==> src/rtl/serial_add_pkg.sv <==
// ----------------------------------------------------------------------------
// serial_add_pkg
// Shared constants for the nibble-serial adder:
//   NIBBLE_W         width of one adder slice
//   IDLE / RUN / DONE  sequencer state encoding
// ----------------------------------------------------------------------------
package serial_add_pkg;

   localparam int NIBBLE_W = 4;

   localparam logic [1:0] IDLE = 2'd0;
   localparam logic [1:0] RUN  = 2'd1;
   localparam logic [1:0] DONE = 2'd2;

endpackage

==> src/rtl/nibble_add4.sv <==
// ----------------------------------------------------------------------------
// nibble_add4
// Combinational 4-bit slice adder; the only arithmetic in the serial adder.
// Ports:
//   i_a, i_b  [3:0]  slice operands
//   i_cin            carry in
//   o_sum     [3:0]  slice sum
//   o_cout           carry out of bit 3
// ----------------------------------------------------------------------------
module nibble_add4
   import serial_add_pkg::*;
(
   input  logic [NIBBLE_W-1:0] i_a,
   input  logic [NIBBLE_W-1:0] i_b,
   input  logic                i_cin,
   output logic [NIBBLE_W-1:0] o_sum,
   output logic                o_cout
);

   // Zero-extend each operand so the carry lands in the top bit.
   assign {o_cout, o_sum} = {1'b0, i_a} + {1'b0, i_b} + {{NIBBLE_W{1'b0}}, i_cin};

endmodule

==> src/rtl/serial_add_seq.sv <==
// ----------------------------------------------------------------------------
// serial_add_seq
// Nibble-serial W-bit adder (W = 4*NIBBLES). One operand set is accepted in
// IDLE, one nibble is added per RUN cycle through a single nibble_add4, and
// the result is held in DONE until the consumer takes it.
// Optional build macro SERIAL_ADD_OVF_EN adds the signed-overflow output ovf.
// Ports:
//   clk, rst_n           clock, synchronous active-low reset
//   in_valid / in_ready  operand handshake (a, b, cin sampled on accept)
//   out_valid/out_ready  result handshake (sum, cout, [ovf])
// ----------------------------------------------------------------------------
module serial_add_seq
   import serial_add_pkg::*;
#(
   parameter int NIBBLES = 4
)(
   input  logic                        clk,
   input  logic                        rst_n,
   input  logic                        in_valid,
   output logic                        in_ready,
   input  logic [NIBBLE_W*NIBBLES-1:0] a,
   input  logic [NIBBLE_W*NIBBLES-1:0] b,
   input  logic                        cin,
   output logic                        out_valid,
   input  logic                        out_ready,
   output logic [NIBBLE_W*NIBBLES-1:0] sum,
`ifdef SERIAL_ADD_OVF_EN
   output logic                        ovf,
`endif
   output logic                        cout
);

   localparam int W  = NIBBLE_W * NIBBLES;
   localparam int IW = $clog2(NIBBLES);
   localparam logic [IW-1:0] LAST_IDX = IW'(NIBBLES - 1);

   logic [1:0]          r_state;
   logic [IW-1:0]       r_idx;
   logic                r_carry;
   logic [W-1:0]        r_a;
   logic [W-1:0]        r_b;
   logic [W-1:0]        r_sum;
   logic                r_cout;
`ifdef SERIAL_ADD_OVF_EN
   logic                r_ovf;
`endif

   logic [NIBBLE_W-1:0] w_na;
   logic [NIBBLE_W-1:0] w_nb;
   logic [NIBBLE_W-1:0] w_ns;
   logic                w_nc;
   logic                w_last;

   assign w_na   = r_a[r_idx*NIBBLE_W +: NIBBLE_W];
   assign w_nb   = r_b[r_idx*NIBBLE_W +: NIBBLE_W];
   assign w_last = (r_idx == LAST_IDX);

   nibble_add4 u_add (
      .i_a    (w_na),
      .i_b    (w_nb),
      .i_cin  (r_carry),
      .o_sum  (w_ns),
      .o_cout (w_nc)
   );

   always_ff @(posedge clk) begin
      if (!rst_n) begin
         r_state <= IDLE;
         r_idx   <= '0;
         r_carry <= 1'b0;
         r_sum   <= '0;
         r_cout  <= 1'b0;
`ifdef SERIAL_ADD_OVF_EN
         r_ovf   <= 1'b0;
`endif
      end else begin
         case (r_state)
            IDLE: begin
               if (in_valid) begin
                  // cin seeds the carry register so nibble 0 needs no special case
                  r_a     <= a;
                  r_b     <= b;
                  r_carry <= cin;
                  r_idx   <= '0;
                  r_state <= RUN;
               end
            end
            RUN: begin
               r_sum[r_idx*NIBBLE_W +: NIBBLE_W] <= w_ns;
               r_carry <= w_nc;
               r_idx   <= r_idx + 1'b1;
               if (w_last) begin
                  r_cout  <= w_nc;
                  r_idx   <= '0;
                  r_state <= DONE;
`ifdef SERIAL_ADD_OVF_EN
                  // top nibble's MSB is sum[W-1]
                  r_ovf   <= (r_a[W-1] == r_b[W-1]) && (w_ns[NIBBLE_W-1] != r_a[W-1]);
`endif
               end
            end
            DONE: begin
               if (out_ready) r_state <= IDLE;
            end
            default: r_state <= IDLE;
         endcase
      end
   end

   assign in_ready  = (r_state == IDLE);
   assign out_valid = (r_state == DONE);
   assign sum       = r_sum;
   assign cout      = r_cout;
`ifdef SERIAL_ADD_OVF_EN
   assign ovf       = r_ovf;
`endif

endmodule

==> config.mk <==
export PLATFORM = ihp-sg13g2
export DESIGN_NAME = serial_add_seq
export DESIGN_NICKNAME = d
export VERILOG_FILES = /design/src/rtl/serial_add_pkg.sv /design/src/rtl/nibble_add4.sv /design/src/rtl/serial_add_seq.sv
export SDC_FILE = /design/constraint.sdc
export NUM_CORES = 1
export LEC_CHECK = 0
export BUFFER_PORTS_ARGS = -buffer_cell sg13g2_buf_2
export CORE_MARGIN = 35
export CORE_UTILIZATION = 42
export DETAILED_ROUTE_END_ITERATION = 16
export PLACE_DENSITY = 0.69
export SYNTH_ARGS = -nofsm -noshare
export SYNTH_HDL_FRONTEND = slang
export SYNTH_SLANG_ARGS = --single-unit
==> constraint.sdc <==
create_clock -name clk -period 4.25 [get_ports clk]
set_clock_uncertainty 0.1 [all_clocks]
set_input_delay 0.85 -clock clk [delete_from_list [all_inputs] [get_ports clk]]
set_output_delay 0.85 -clock clk [all_outputs]
set_load 0.005 [all_outputs]
# Word-level counts from Yosys, hierarchy flattened
# Cells that the tools add are included.
word_totals:
  regBits: 54
  inputBits: 37
  output_inout_bits: 19
  word_cells: 37
op_classes:
  n_addsub: 4
  n_eq_ne: 6
  shift: 4
  n_mux: 10
  n_reduce_logical: 6
op_table:
  columns: ["operator", "n"]
  rows:
  - ["4-bit negation with 34-bit output", 1]
  - ["4-bit by 34-bit variable shift with 16-bit output (first input constant)", 1]
  - ["4-bit by 34-bit variable part select with 16-bit output", 1]
  - ["16-bit by 5-bit variable part select with 4-bit output", 2]
  - ["16-bit bitwise mux", 1]
  - ["2-bit 2-to-1 mux", 5]
  - ["2-bit one-hot mux with 3 select lines", 1]
  - ["3-bit AND reduction", 2]
  - ["4-bit by 4-bit adder with 5-bit output", 1]
  - ["5-bit by 1-bit adder with 5-bit output", 1]
  - ["2-bit == test (second input constant)", 2]
  - ["2-bit inequality test (second input constant)", 2]
  - ["2-bit one-hot mux with 2 select lines", 1]
  - ["2-bit AND reduction", 2]
  - ["2-bit by 1-bit adder with 2-bit output (second input constant)", 1]
  - ["2-bit by 1-bit == test with 1-bit output (second input constant)", 1]
  - ["2-bit zero test", 1]
  - ["2-bit by 1-bit inequality test with 1-bit output (second input constant)", 1]
  - ["1-bit one-hot mux with 2 select lines", 1]
  - ["2-bit nonzero test", 1]
  - ["1-bit 2-to-1 mux", 1]

# Longest topological paths before layout
logic_depth:
  depth_word: 5
  mapped_depth: 8
  ltp_nobuf: 6

# Cells and area by module
# Synthesis repeated with hierarchy kept, for this count alone.
hier_totals:
  hier_cells: 210
  area_unflattened_um2: 4760.9
modules_own_cells:
  columns: ["module", "instances", "cells_per_inst", "area_each_um2", "seq_area_each_um2"]
  rows:
  - ["serial_add_seq", 1, 189, 4517.8, 2645.4]
  - ["nibble_add4", 1, 21, 243.1, 0.0]

# Worst setup path after synthesis
# Ideal clock, no wire load.
synth_timing:
  path_type: "input-to-reg"
  start: "in rst_n"
  end: "reg r_a[10]"
  setup_ps: 122
  arrival_time_ps: 1802
  required_ps: 4028
  path_slack_ps: 2226
  cell_stages: 5
  n_path_buf: 2
  cell_sequence: "buf_1 > inv_1 > nor4_1 > buf_1 > mux2_1"
synth_via:
  elab_chain_cells: 1
synth_rtl:
  columns: ["element", "line_no", "rtl"]
  rows:
  - ["from (decl)", "serial_add_seq.sv:18", "input logic rst_n,"]
  - ["3-bit AND reduction (no line)", null, null]
  - ["to (signal assigned)", "serial_add_seq.sv:81", "r_a <= a;"]
  - ["to (decl)", "serial_add_seq.sv:40", "logic [W-1:0] r_a;"]
# No other way between the ends.
# A chain may end at the register's enable or synchronous reset.

# Worst setup path after layout
# Ends and elaborated chain as after synthesis.

==> impl_metrics.yaml <==
clock_network:
  cts_max_path_buffers: 2
  cts-hold-fix-buffers: 0
  cts.sinks: 54
  tritoncts: "done"
  cts_resized: 0
  clk_pin_slew_ns: 0.05
  cts_max_level: 3
  numCtsBuffers: 9
  insertion_delay_ns: 0.23
  cts-root-buf: "buf_4"
  cts_setup_buffers: 0
global_routing:
  antenna_found_initial: 0
  grt_pass1_wl_um: 13500
  grt_use_total_pct: 3.97
  grt_pass1_vias: 1967
  grt_max_degree: 9
  grt_overflow: 0
timing:
  worstMarginPinSlew_ns: 0.665
  period_share_pct: 55.0
  period_needed_ns: 2.34
  slew_headroom_pct: 73.5
  finalSetupTns_ns: 0
  slew_violations: 0
  timing.final.hold_violations: 0
  setup_viol: 0
  max_clock_freq_ghz: 0.427
  drv_fanout: 0
  grt_setup_unrepaired: "false"
setup_path:
  r2r_cells: 7
  cp.arrival_ns: 2.36
  cp-endpoint: "r_a[10]"
  worstReg2RegStart: "r_idx[1]"
  critPathRequiredTime_ns: 4.27
  end_kind: "register"
  r2r_slack_ns: 2.27
  critPathKind: "in2reg"
  start_kind: "primary input"
  critPathLaunch: "rst_n"
  crit_fanout: 8
  r2r-end: "sum[3]"
power_and_ir_drop:
  switchingPower_mw: 0.223
  p_seq_share_pct: 68.1
  ir_worst_vdd_v: 0.00145
  pwr-share-comb_pct: 16.1
  power_density_nw_per_um2: 205
  p_clk_share_pct: 15.8
  sw_frac_of_total_pct: 19.1
  p_leak_nw: 347
  power.internal_mw: 0.945
final_layout:
  design_area_um2: 5700
  final_cell_mix: "55 x buf_2, 54 x dfrbpq_1, 54 x tiehi"
  drive_above_1_share_pct: 19.2
  nets: 370
  final_common_cell: "buf_2"
  antenna_cells: 0
  syn2layout_area_growth_pct: 19.9
synthesis:
  synth-seq-cells: 54
  syn_inst: 216
  yosys-top-cells-area: "dfrbpq_1 56%, mux2_1 15%, mux4_1 6.4%"
  syn_area_per_cell_um2: 22.0
  synth_top_area_share_pct: 55.7
  synth_top_flop_cell: "dfrbpq_1"
  syn-cell-area_um2: 4750
  yosysUniqueCellTypes: 29
  synth_seq_area_share_pct: 55.7
  yosys_warnings: 1
  synth_area_leader_cell: "dfrbpq_1"
die:
  core_um2: 10800
  rows: 27
  die_area_um2: 31100
  initial_core_util_pct: 43.9
  fp.dieW_um: 176
  io_pins: 56
  die_h_um: 176
  tapCellCount: 0
routing:
  drtIter0Drc: 76
  wirelength_um: 8900
  route.antenna.remaining_nets: 0
  vias: 1775
  routedWlPerCell_um: 26.7
  first_pass_iters: 4
  drcViolationCount: 0
  vias_per_cell: 5.33
worst_hold_path:
  hold_start: "sum[12]"
  hp-class: "reg2reg"
place:
  dpl_cell_area_um2: 5560
  globalplace.congestion: 0.513
  port_buffers: 55
  dpl.hpwl_um: 7340
run_status:
  status: "complete, no violations"
run:
  maxCapViolCount: 0
-- flip-flops by register name (all words and copies together), names as in the netlist --
name / cells
r_carry: 1
r_idx: 2
cout: 1
r_state: 2
sum: 16
r_a: 16
r_b: 16
-- power groups by stage --
stage / registers [mW] / clock network (mW) / logic [mW]
2_1_floorplan: 0.795 / 0 / 0.141
3_3_place_gp: 0.804 / 0 / 0.185
3_5_place_dp: 0.807 / 0 / 0.189
4_1_cts: 0.797 / 0.192 / 0.190
5_1_grt: 0.802 / 0.208 / 0.210
6_report: 0.795 / 0.184 / 0.188
-- final cells by class --
cell class	instances	area [um2]
Tie cell	54	392
Clock buffer	9	131
Multi-Input combinational cell	140	1900
Sequential cell	54	2650
Inverter	7	38.1
Clock inverter	2	10.9
Fill cell	609	5130
Timing Repair Buffer	67	586
-- stage by stage --
step	total power [mW]	setup slack (ns)	instances	util (%)	hold slack, ns
2_1_floorplan	0.936	2.23	269	-	0.185
3_3_place_gp	0.990	1.68	322	51.3	0.191
3_5_place_dp	0.996	1.63	322	51.3	0.195
4_1_cts	1.18	1.88	333	52.6	0.210
5_1_grt	1.22	1.82	333	52.6	0.232
6_report	1.17	1.91	333	52.6	0.203
-- worst min path at each step --
stage	to	slack, ns	cells after the start
final	sum[12]	0.20	2
after global routing	r_a[14]	0.23	1
after floorplan	sum[12]	0.19	2
after CTS	sum[12]	0.21	2
after global placement	sum[12]	0.19	2
after detailed placement	sum[12]	0.20	2
-- routing by layer --
metal	GRT usage (%)	up-vias	routed length, um	share of wire [%]
Metal5	0	-	0	0
Metal2	8.71	759	4230	47
Metal1	-	992	-	-
Metal3	7.30	24	4540	51
Metal4	0	0	134	1.5
-- cell usage after synthesis (all sizes together) (2+ instances only) --
cell,n
nor4,3
nor3,3
a221oi,2
a22oi,2
nand2b,4
a21oi,14
inv,7
and2,6
o21ai,8
nand4,4
mux4,8
nor2,16
or2,3
and3,4
dfrbpq,54
nand2,11
mux2,38
xnor2,6
buf,14
a21o,4
-- worst max-delay path, stage by stage --
cell and delay, ns:
buf_2 0.09, inv_1 0.10, nor4_1 0.53, buf_1 0.33, buf_1 0.25, mux2_1 0.20
-- cell families after synthesis --
| group | synth area share (%) |
|---|---|
| AOI/OAI and AO/OA | 6.34 |
| xor gates and xnor gates | 2.14 |
| buffers and inverters | 4.28 |
| DFF | 55.7 |
| muxes | 20.9 |
| other | 0.153 |
| and+or+nand+nor | 10.5 |
(Power assumes the default switching activity.)
